$ cat config.mk
export PLATFORM = ihp-sg13g2
export DESIGN_NAME = vga_timing_gen
export DESIGN_NICKNAME = d
export VERILOG_FILES = /design/src/rtl/vga_timing_gen.sv
export SDC_FILE = /design/constraint.sdc
export NUM_CORES = 1
export LEC_CHECK = 0
export ABC_CLOCK_PERIOD_IN_PS = 1500
export BUFFER_PORTS_ARGS = -buffer_cell sg13g2_buf_2
export CAP_MARGIN = 20
export CORE_UTILIZATION = 40
export CTS_BUF_LIST = sg13g2_buf_8
export CTS_CLUSTER_DIAMETER = 120
export DETAILED_ROUTE_END_ITERATION = 8
export GPL_ROUTABILITY_DRIVEN = 0
export GPL_TIMING_DRIVEN = 0
export SETUP_SLACK_MARGIN = 0.02
export SLEW_MARGIN = 20
export SYNTH_ARGS = -nofsm -noshare
export SYNTH_HDL_FRONTEND = slang
export SYNTH_SLANG_ARGS = --single-unit
$ cat constraint.sdc
create_clock -name i_clk -period 1.5 [get_ports i_clk]
set_input_delay 0 -clock i_clk [delete_from_list [all_inputs] [get_ports i_clk]]
set_output_delay 0 -clock i_clk [all_outputs]
set_load 0.01 [all_outputs]
$ cat src/rtl/vga_timing_gen.sv
// ---------------------------------------------------------------------------
// vga_timing_gen
//
// Purpose:
//   Free-running VGA raster timing source. Divides the system clock down to
//   the pixel rate, walks a horizontal/vertical pixel position through the
//   whole frame (visible area plus porches and sync), and produces the sync,
//   blanking and line/frame start markers that overlay and colour-mux logic
//   key off.
//
// Ports:
//   i_clk          system clock
//   i_rst_n        asynchronous active-low reset
//   o_pix_en       one-clock strobe per pixel period
//   o_H_Cont       horizontal position, 0..H_TOTAL-1 (0..H_ACT-1 visible)
//   o_V_Cont       vertical position,   0..V_TOTAL-1 (0..V_ACT-1 visible)
//   o_hsync        horizontal sync, active level SYNC_POL
//   o_vsync        vertical sync, active level SYNC_POL
//   o_active       1 while (H,V) lies inside the visible area
//   o_blank_n      DAC blank, identical to o_active
//   o_line_start   one-clock pulse when o_H_Cont becomes 0
//   o_frame_start  one-clock pulse when (o_H_Cont,o_V_Cont) becomes (0,0)
// ---------------------------------------------------------------------------
module vga_timing_gen #(
    parameter int CLK_DIV  = 2,
    parameter int H_ACT    = 640,
    parameter int H_FRONT  = 16,
    parameter int H_SYNC   = 96,
    parameter int H_BACK   = 48,
    parameter int V_ACT    = 480,
    parameter int V_FRONT  = 10,
    parameter int V_SYNC   = 2,
    parameter int V_BACK   = 33,
    parameter bit SYNC_POL = 1'b0
) (
    input  logic        i_clk,
    input  logic        i_rst_n,
    output logic        o_pix_en,
    output logic [12:0] o_H_Cont,
    output logic [12:0] o_V_Cont,
    output logic        o_hsync,
    output logic        o_vsync,
    output logic        o_active,
    output logic        o_blank_n,
    output logic        o_line_start,
    output logic        o_frame_start
);

    // A one-clock divider still needs a one-bit register so the width never
    // collapses to zero.
    localparam int DIV_W = (CLK_DIV > 1) ? $clog2(CLK_DIV) : 1;
    localparam logic [DIV_W-1:0] DIV_LAST = DIV_W'(CLK_DIV - 1);

    localparam logic [12:0] H_LAST       = 13'(H_ACT + H_FRONT + H_SYNC + H_BACK - 1);
    localparam logic [12:0] V_LAST       = 13'(V_ACT + V_FRONT + V_SYNC + V_BACK - 1);
    localparam logic [12:0] H_ACT_W      = 13'(H_ACT);
    localparam logic [12:0] V_ACT_W      = 13'(V_ACT);
    localparam logic [12:0] H_SYNC_START = 13'(H_ACT + H_FRONT);
    localparam logic [12:0] H_SYNC_END   = 13'(H_ACT + H_FRONT + H_SYNC);
    localparam logic [12:0] V_SYNC_START = 13'(V_ACT + V_FRONT);
    localparam logic [12:0] V_SYNC_END   = 13'(V_ACT + V_FRONT + V_SYNC);

    logic [DIV_W-1:0] div_q, div_d;
    logic             pix_tick;
    logic [12:0]      h_q, h_d;
    logic [12:0]      v_q, v_d;
    logic             pix_en_q;
    logic             hsync_q, hsync_d;
    logic             vsync_q, vsync_d;
    logic             active_q, active_d;
    logic             line_start_q, line_start_d;
    logic             frame_start_q, frame_start_d;

    // Next-state logic. Every registered output is derived from the
    // next-state counters so that sync, blanking and the start pulses land
    // in the same clock as the counter value they describe.
    always_comb begin
        pix_tick = (div_q == DIV_LAST);
        div_d    = pix_tick ? '0 : div_q + 1'b1;

        h_d = h_q;
        v_d = v_q;
        if (pix_tick) begin
            if (h_q == H_LAST) begin
                h_d = '0;
                // Vertical advances only on the horizontal wrap, so vsync
                // always changes on whole-line boundaries.
                v_d = (v_q == V_LAST) ? '0 : v_q + 13'd1;
            end else begin
                h_d = h_q + 13'd1;
            end
        end

        hsync_d       = ((h_d >= H_SYNC_START) && (h_d < H_SYNC_END)) ? SYNC_POL : ~SYNC_POL;
        vsync_d       = ((v_d >= V_SYNC_START) && (v_d < V_SYNC_END)) ? SYNC_POL : ~SYNC_POL;
        active_d      = (h_d < H_ACT_W) && (v_d < V_ACT_W);
        line_start_d  = pix_tick && (h_d == 13'd0);
        frame_start_d = line_start_d && (v_d == 13'd0);
    end

    // State and output registers. Reset parks the position on the last pixel
    // of the frame so the first pixel strobe after release wraps cleanly to
    // (0,0) and raises both start pulses.
    always_ff @(posedge i_clk or negedge i_rst_n) begin
        if (!i_rst_n) begin
            div_q         <= '0;
            h_q           <= H_LAST;
            v_q           <= V_LAST;
            pix_en_q      <= 1'b0;
            hsync_q       <= ~SYNC_POL;
            vsync_q       <= ~SYNC_POL;
            active_q      <= 1'b0;
            line_start_q  <= 1'b0;
            frame_start_q <= 1'b0;
        end else begin
            div_q         <= div_d;
            h_q           <= h_d;
            v_q           <= v_d;
            pix_en_q      <= pix_tick;
            hsync_q       <= hsync_d;
            vsync_q       <= vsync_d;
            active_q      <= active_d;
            line_start_q  <= line_start_d;
            frame_start_q <= frame_start_d;
        end
    end

    assign o_pix_en      = pix_en_q;
    assign o_H_Cont      = h_q;
    assign o_V_Cont      = v_q;
    assign o_hsync       = hsync_q;
    assign o_vsync       = vsync_q;
    assign o_active      = active_q;
    assign o_blank_n     = active_q;
    assign o_line_start  = line_start_q;
    assign o_frame_start = frame_start_q;

endmodule

==> results of run 1 <==
==> timing repair <==
| action | 4_1_cts | 5_1_grt |
|---|---|---|
| hold endpoints to repair | 0 | 0 |
| gates resized for setup | 4 | 23 |
| setup endpoints to repair | 9 | 8 |
| pin swaps | 6 | 11 |
| setup buffers | 9 | 14 |
==> power by group through the flow <==
stage / clock, mW / sequential [mW] / combinational (mW)
CTS: 0.733 / 1.16 / 0.0162
finish: 0.709 / 1.17 / 0.0155
global placement: 0 / 1.17 / 0.0120
detailed placement: 0 / 1.17 / 0.0159
floorplan: 0 / 1.17 / 0.0000204
global route: 0.772 / 1.16 / 0.0173
==> Yosys cell counts, types with 2 or more instances <==
master,number
a21o_1,3
a21oi_1,6
a22oi_1,2
and2_1,7
and3_1,2
and4_1,3
buf_1,3
dfrbpq_1,33
inv_1,17
mux2_1,2
nand2_1,15
nand3_1,7
nand4_1,5
nor2_1,10
nor2b_1,3
nor3_1,7
nor4_1,8
nor4_2,5
o21ai_1,11
or2_1,3
or3_1,3
or4_1,2
xnor2_1,12
xor2_1,5
==> worst max-delay path, stage by stage (launching register included) <==
cell and delay (ns):
dfrbpq_1 0.17, buf_4 0.07, buf_2 0.11, nor2_2 0.11, nand4_1 0.16, buf_4 0.13
buf_2 0.08, nor4_2 0.14, a221oi_1 0.07, buf_2 0.11, nor4_2 0.13
==> sequential cells by signal, summed over array words and instances (netlist names) <==
name / cells
o_frame_start: 1
div_q: 1
o_hsync: 1
o_active: 1
o_V_Cont: 13
o_line_start: 1
o_H_Cont: 13
o_pix_en: 1
o_vsync: 1
==> per-layer routing <==
layer / global-route usage [%] / vias up
Metal1: - / 840
Metal2: 15.4 / 678
Metal3: 8.43 / 51
Metal4: 0.215 / 0
Metal5: 0 / -
==> stage by stage <==
step	cell area (sq um)	std cells	power, mW
detailed placement	3610	233	1.19
CTS	3940	257	1.91
floorplan	3220	187	1.17
global route	4150	271	1.95
global placement	3520	221	1.19
finish	4150	271	1.89
==> worst min-delay path by stage <==
stage               startpoint            to  cells after the start
global route           i_rst_n  o_line_start                      3
CTS                    i_rst_n  o_line_start                      3
global placement      o_pix_en      o_pix_en                      1
finish                   div_q      o_pix_en                      0
floorplan              i_rst_n         div_q                      0
detailed placement    o_pix_en      o_pix_en                      1
==> cell families (layout without fill, tap and decap cells) <==
logic type,Yosys count,after routing
and+or+nand+nor,89,89
DFF,33,33
AOI/OAI and AO/OA,23,23
buffers and inverters,23,107
xor gates and xnor gates,17,17
muxes,2,2
==> area by class of cell <==
cell class	instances	share of cell area (%)
clock inverter	7	0.918
sequential	33	39.1
clock buffer	9	5.12
multi-input combinational	131	36.4
inverter	17	2.23
buffer	5	1.53
timing repair buffer	69	14.7
==> out/metrics.cfg, run 1 <==
[sta]
fin_skew_ns = 0.00256
setup_violations = 0
period_minus_slack_ns = 1.42
period_share_pct = 94.7
drv_slew = 0
timing.fmax_mhz = 704
timing.hold.ws_ns = 0.266
drv_fanout = 0
setup_tns_ns = 0
hold_viol = 0
grt_setup_unrepaired = yes
relSlewSlack_pct = 90.5
worst_pin_slew_ns = 0.238
setup_ws_ns = 0.0793

[logic_synthesis]
synth-simple-area-share_pct = 28.8
synth_area_sq_um = 3220
synth-seq-cells = 33
synth_top_area_share_pct = 50.3
yosysWarnings = 1
muxShareOfSynthArea_pct = 1.13
ys_seq_area_share_pct = 50.3
synth_comb_area_leader = simple AND/OR/NAND/NOR gates
synthCells = 187
yosys-top-cells-area = dfrbpq_1 50%, xnor2_1 5.4%, nand2_1 3.4%
avgSynthCellArea_sq_um = 17.2
ys_types = 37
synth_compound_area_share_pct = 7.11
synthFlopType = dfrbpq_1
synth_nets = 189
synth_area_leader_cell = dfrbpq_1
synth_xor_xnor_area_share_pct = 7.68

[die]
die_area_sq_um = 15500
pin_count = 35
start_util_pct = 41.4
num_rows = 23
tapCellCount = 0
core_area_sq_um = 7760
die_height_microns = 125
die_x_microns = 125

[global_routing]
grt_antenna_before_repair = 0
grt_pass1_vias = 1602
grt_start_max_net_pins = 9
grt_pass1_wl_microns = 9830
grt.total_usage_pct = 5.78
grt_overflow = 0

[drt]
wl_metal3_microns = 2580
via_count = 1569
drt-initial-drc-count = 59
top_layer = Metal4
wl_metal2_microns = 3310
wl_metal4_microns = 272
firstDrtPassIters = 4
post_drt_via_cell_ratio = 5.79
ant_nets = 0
drcViolationCount = 0
routedWlPerCell_microns = 22.8
postRouteWirelength_microns = 6170

[clocking]
cts_root_buffer = buf_8
cts_made_buffers = 9
cts_tree = done
cts_buffer_depth = 2
clock_latency_ns = 0.17
cts.sinks = 33
cts_hold_buffers = 0
clk_pin_slew_worst_paths_ns = 0.03
htree_levels = 3

[pwr]
p_clk_share_pct = 37.5
cellPowerDensity_nw_per_um2 = 455
leakagePower_nw = 252
cell_internal_pwr_mw = 1.62
combPwrFrac_pct = 0.8
netSwitchingPower_uw = 267
p_sw_share_pct = 14.2
ir_drop_v = 0.00520
pwr-share-seq_pct = 61.7

[layout]
layout_commonest_cell = buf_2
fillers = 443
diodes = 0
syn_to_final_growth_pct = 29.1
multi_input_area_sq_um = 1510
regArea_sq_um = 1620
layout_common_cells = 41 x buf_2, 29 x dfrbpq_1, 27 x buf_1
nets = 268
drive_above_1_share_pct = 30.6
utilization_pct = 53.5

[place]
port-buffer-count = 34
dp_slack_ns = -0.154
dp_hpwl_microns = 4340

[critical_path]
rr_startpoint = o_V_Cont[2]
critPathLaunch = o_V_Cont[2]
rrSetupSlack_ns = 0.08
end_kind = flip-flop
crit_type = reg -> reg
crit_arrival_ns = 1.44
r2r_cells = 10
rr_endpoint = o_frame_start
start_kind = flip-flop
worstPathRequired_ns = 1.52
cp-endpoint = o_frame_start
crit_fanout = 8

[job]
max_cap_viol_count = 0

[outcome]
outcome = finished, final reports clean

[worst_hold_path]
hold_path_class = reg -> reg

(Power assumes the default switching activity.)
==> inputs of run 2 (changes only) <==
- REMOVE_ABC_BUFFERS: unset -> 1
==> out/metrics.cfg, run 2 (same netlist as run 1, synthesis figures left out) <==
[sta]
drv_fanout = 0  ; unchanged
grt_setup_unrepaired = yes
fin_skew_ns = 0.00212  ; -0.000442 ns
period_share_pct = 95.4  ; +0.72 points
hold_viol = 0  ; unchanged
period_minus_slack_ns = 1.43  ; +0.0108 ns
setup_tns_ns = 0  ; unchanged
setup_violations = 0  ; unchanged
relSlewSlack_pct = 90.2  ; -0.33 points
timing.fmax_mhz = 699  ; -0.76%
worst_pin_slew_ns = 0.247  ; +0.00827 ns
drv_slew = 0  ; unchanged

[drt]
post_drt_via_cell_ratio = 5.87  ; +1.4%
postRouteWirelength_microns = 6250  ; +1.2%
drcViolationCount = 0  ; unchanged
ant_nets = 0  ; unchanged
routedWlPerCell_microns = 23.6  ; +3.5%
firstDrtPassIters = 4  ; unchanged
drt-initial-drc-count = 89  ; +51%
via_count = 1555  ; -0.89%

[clocking]
htree_levels = 3  ; unchanged
cts_made_buffers = 9  ; unchanged
clk_pin_slew_worst_paths_ns = 0.03  ; about the same
cts.sinks = 33  ; unchanged
cts_hold_buffers = 0  ; unchanged
cts_tree = done
cts_buffer_depth = 2  ; unchanged
cts_root_buffer = buf_8
clock_latency_ns = 0.17  ; about the same

[layout]
diodes = 0  ; unchanged
syn_to_final_growth_pct = 26.6
fillers = 452  ; +2.0%
layout_common_cells = 37 x buf_2, 31 x dfrbpq_1, 27 x buf_1
drive_above_1_share_pct = 28.3  ; -2.3 points
layout_commonest_cell = buf_2
nets = 262  ; -2.2%

[global_routing]
grt_antenna_before_repair = 0  ; unchanged
grt_pass1_wl_microns = 9450  ; -3.9%
grt.total_usage_pct = 5.57  ; -0.21 points
grt_start_max_net_pins = 9  ; unchanged
grt_pass1_vias = 1469  ; -8.3%
grt_overflow = 0  ; unchanged

[place]
port-buffer-count = 34  ; unchanged
dp_hpwl_microns = 4420  ; +2.0%

[pwr]
cellPowerDensity_nw_per_um2 = 464  ; +1.8%
combPwrFrac_pct = 0.8  ; about the same
p_clk_share_pct = 37.4  ; about the same
leakagePower_nw = 252  ; about the same
netSwitchingPower_uw = 265  ; -1.0%
pwr-share-seq_pct = 61.8  ; about the same
ir_drop_v = 0.00285  ; -45%
cell_internal_pwr_mw = 1.62  ; about the same
p_sw_share_pct = 14.0  ; -0.12 points
power_mw = 1.89  ; -0.19%

[die]
core_area_sq_um = 7760  ; unchanged
die_height_microns = 125  ; unchanged
die_x_microns = 125  ; unchanged
num_rows = 23  ; unchanged
start_util_pct = 41.4  ; unchanged
tapCellCount = 0  ; unchanged
pin_count = 35  ; unchanged
die_area_sq_um = 15500  ; unchanged

[job]
max_cap_viol_count = 0  ; unchanged

[critical_path]
start_kind = flip-flop
end_kind = flip-flop
crit_arrival_ns = 1.48  ; +0.04 ns
crit_fanout = 8  ; unchanged
worstPathRequired_ns = 1.55  ; +0.03 ns
crit_type = reg -> reg

[outcome]
outcome = finished, final reports clean

[worst_hold_path]
hold_path_class = in -> async

==> run 2: cell type report <==
cell class / instances / area, sq um / share of cell area [%]
Clock buffer: 9 / 212 / 5.22
Clock inverter: 7 / 38.1 / 0.936
Inverter: 17 / 92.5 / 2.27
Multi-Input combinational cell: 131 / 1510 / 37.0
Sequential cell: 33 / 1620 / 39.8
Timing Repair Buffer: 68 / 599 / 14.7
==> run 2: critical path: stages (launching register included) <==
cell,delay (ns)
dfrbpq_1,0.17
buf_1,0.14
nor2_2,0.13
nand4_1,0.15
buf_4,0.13
nor3_2,0.12
and3_2,0.20
mux2_1,0.11
and4_1,0.15
==> run 2: worst paths after layout <==
kind / startpoint / to / slack [ns] / depth (start not counted)
min: i_rst_n / o_line_start / 0.19 / 2
max reg2reg: o_V_Cont[2] / o_vsync / 0.07 / 8
max: o_V_Cont[2] / o_vsync / 0.07 / 8
min in group i_clk: div_q / o_pix_en / 0.26 / 0
max in group asynchronous: i_rst_n / o_V_Cont[6] / 0.74 / 4
min reg2reg: div_q / o_pix_en / 0.26 / 0
==> run 2: power by group through the flow <==
stage	clock network, mW	registers [mW]	logic (mW)
5_1_grt	0.760	1.16	0.0175
3_5_place_dp	0	1.17	0.0159
3_3_place_gp	0	1.17	0.0118
2_1_floorplan	0	1.17	0.0000188
6_report	0.706	1.17	0.0150
4_1_cts	0.723	1.16	0.0158
==> run 2: layer usage <==
metal	GRT usage (%)	wire, microns	part of all wire [%]	vias up
Metal4	0.0613	137	2.2	0
Metal3	8.36	2660	43	27
Metal1	-	-	-	828
Metal2	14.7	3450	55	700
Metal5	0	0	0	-
==> run 2: timing repair <==
| action | 4_1_cts | 5_1_grt |
|---|---|---|
| pin swaps | 4 | 13 |
| gates resized for setup | 4 | 16 |
| setup buffers | 5 | 18 |
| setup endpoints to repair | 7 | 6 |
==> run 2: through the flow <==
step	hold WS (ns)	utilization (%)	worst slack, ns	cells	instance area (sq um)
2_1_floorplan	0.0970	-	0.117	181	3150
3_5_place_dp	0.229	45.6	-0.235	227	3540
6_report	0.186	52.4	0.0684	265	4070
5_1_grt	0.205	52.4	-0.0307	265	4070
4_1_cts	0.188	49.4	-0.0386	247	3830
3_3_place_gp	0.230	44.5	-0.0889	215	3450
==> inputs of run 3 (changes only) <==
--- a/config.mk
+++ b/config.mk
@@ -16,2 +16,3 @@
 export GPL_TIMING_DRIVEN = 0
+export RECOVER_POWER = 50
 export REMOVE_ABC_BUFFERS = 1
==> constraint.sdc (replaced) <==
create_clock -name i_clk -period 1.5 [get_ports i_clk]
set_input_delay 0.075 -clock i_clk [delete_from_list [all_inputs] [get_ports i_clk]]
set_output_delay 0.075 -clock i_clk [all_outputs]
set_load 0.01 [all_outputs]
==> out/metrics.cfg, run 3 (same netlist as run 1, synthesis figures left out) <==
[outcome]
outcome = finished, final reports clean

[global_routing]
grt_antenna_before_repair = 0  ; unchanged
grt_overflow = 0  ; unchanged
use_metal2_pct = 14.7  ; unchanged
grt_pass1_wl_microns = 9450  ; unchanged
grt_start_max_net_pins = 9  ; unchanged
grt.metal4_usage_pct = 0.0613  ; unchanged
busiest_layer = Metal2
grt.metal3_usage_pct = 8.36  ; unchanged
grt.total_usage_pct = 5.57  ; unchanged
grt_pass1_vias = 1469  ; unchanged

[worst_hold_path]
hold_path_class = in -> async

[drt]
routedWlPerCell_microns = 23.5  ; -0.46%
post_drt_via_cell_ratio = 5.92  ; +0.96%
ant_nets = 0  ; unchanged
wl_metal3_microns = 2670  ; +0.41%
drt-initial-drc-count = 83  ; -6.7%
wl_metal2_microns = 3350  ; -3.0%
postRouteWirelength_microns = 6220  ; -0.46%
firstDrtPassIters = 4  ; unchanged
wl_metal4_microns = 201  ; +47%
via_count = 1570  ; +0.96%
drcViolationCount = 0  ; unchanged

[clocking]
cts_buffer_depth = 2  ; unchanged
clock_latency_ns = 0.17  ; about the same
cts_hold_buffers = 0  ; unchanged
htree_levels = 3  ; unchanged
cts_root_buffer = buf_8
clk_pin_slew_worst_paths_ns = 0.03  ; about the same
cts.sinks = 33  ; unchanged
cts_tree = done
cts_made_buffers = 9  ; unchanged

[pwr]
ir_drop_v = 0.00282  ; -1.2%
p_clk_share_pct = 37.4  ; about the same
combPwrFrac_pct = 0.8  ; about the same
pwr-share-seq_pct = 61.8  ; about the same
leakagePower_nw = 252  ; about the same
p_sw_share_pct = 14.0  ; about the same
cellPowerDensity_nw_per_um2 = 469  ; +1.2%
netSwitchingPower_uw = 265  ; about the same
cell_internal_pwr_mw = 1.62  ; about the same

[sta]
drv_slew = 0  ; unchanged
timing.fmax_mhz = 699  ; about the same
relSlewSlack_pct = 90.2  ; about the same
period_share_pct = 95.4  ; about the same
grt_setup_unrepaired = yes
drv_fanout = 0  ; unchanged
setup_ws_ns = 0.0687  ; +0.000258 ns
period_minus_slack_ns = 1.43  ; -0.000258 ns
worst_pin_slew_ns = 0.247  ; -0.00000548 ns
setup_violations = 0  ; unchanged
setup_tns_ns = 0  ; unchanged
fin_skew_ns = 0.00212  ; +0.00000402 ns
hold_viol = 0  ; unchanged

[layout]
drive_above_1_share_pct = 18.5  ; -9.8 points
nets = 262  ; unchanged
syn_to_final_growth_pct = 25.1
layout_commonest_cell = buf_1
diodes = 0  ; unchanged
fin_cells = 265  ; unchanged
layout_common_cells = 53 x buf_1, 31 x dfrbpq_1, 24 x inv_1

[critical_path]
cpPeakStageDelay_ns = 0.20  ; about the same
worstPathCellList = buf_1 > nor2_2 > nand4_1 > buf_4 > nor3_2 > and3_2 > mux2_1 > and4_1
crit_slowest_cell = and3_2
rr_endpoint = o_vsync
end_kind = flip-flop
start_kind = flip-flop
crit_fanout = 8  ; unchanged
worstPathRequired_ns = 1.55  ; about the same
r2r_cells = 8  ; unchanged
rr_startpoint = o_V_Cont[2]
rrSetupSlack_ns = 0.07  ; about the same
crit_type = reg -> reg
crit_arrival_ns = 1.48  ; about the same

[place]
placed_cells = 227  ; unchanged
dp_slack_ns = -0.235  ; unchanged
port-buffer-count = 34  ; unchanged
dp_hpwl_microns = 4420  ; unchanged

[die]
num_rows = 23  ; unchanged
core_area_sq_um = 7760  ; unchanged
tapCellCount = 0  ; unchanged
die_height_microns = 125  ; unchanged
start_util_pct = 41.4  ; unchanged
die_x_microns = 125  ; unchanged
die_area_sq_um = 15500  ; unchanged
pin_count = 35  ; unchanged

[job]
max_cap_viol_count = 0  ; unchanged

[run 3: cell count changes in the layout (fill, tap and decap cells not counted)]
cell   delta
buf_1    +26
buf_2    -26
[run 3: worst max path at each step]
stage / from / end / slack (ns)
after floorplan: o_V_Cont[0] / o_vsync / 0.12
after global placement: o_H_Cont[3] / o_vsync / -0.09
after detailed placement: o_H_Cont[3] / o_vsync / -0.24
after global routing: o_H_Cont[3] / o_frame_start / -0.03
after CTS: o_V_Cont[2] / o_vsync / -0.04
final: o_V_Cont[2] / o_vsync / 0.07
[run 3: cell type report]
cell class	instances	area, sq um
multi-input combinational	131	1510
timing repair buffer	68	552
clock buffer	9	212
sequential	33	1620
clock inverter	7	38.1
fill	462	3740
inverter	17	92.5
[run 3: power by group through the flow]
stage                     sequential, mW  combinational [mW]  clock (mW)
after global routing                1.16              0.0175       0.760
after CTS                           1.16              0.0158       0.723
final                               1.17              0.0147       0.706
after detailed placement            1.17              0.0159           0
after global placement              1.17              0.0118           0
after floorplan                     1.17           0.0000188           0
[run 3: per-stage QoR]
step                      power [mW]  instance area [sq um]  hold WS (ns)  utilization (%)
after detailed placement        1.19                   3540         0.256             45.6
after global routing            1.94                   4020         0.267             51.8
after CTS                       1.90                   3830         0.261             49.4
final                           1.89                   4020         0.235             51.8
after global placement          1.19                   3450         0.257             44.5
after floorplan                 1.17                   3150         0.172                -
[run 3: worst max-delay path, delay by kind of cell (launching register included)]
kind                   cells  cell delay [ns]
flip-flops                 1             0.17
multiplexers               1             0.11
buffers and inverters      2             0.27
AND/OR/NAND/NOR            5             0.75
[run 3: what timing repair did]
| item | CTS | global route |
|---|---|---|
| setup endpoints to repair | 7 | 6 |
| pin swaps | 4 | 13 |
| gates cloned | 0 | 0 |
| gates resized for setup | 4 | 16 |
| setup buffers | 5 | 18 |
[run 3: metal layers]
| layer | part of all wire, % | up-vias |
|---|---|---|
| Metal5 | 0 | - |
| Metal4 | 3.2 | 0 |
| Metal3 | 43 | 37 |
| Metal2 | 54 | 705 |
| Metal1 | - | 828 |
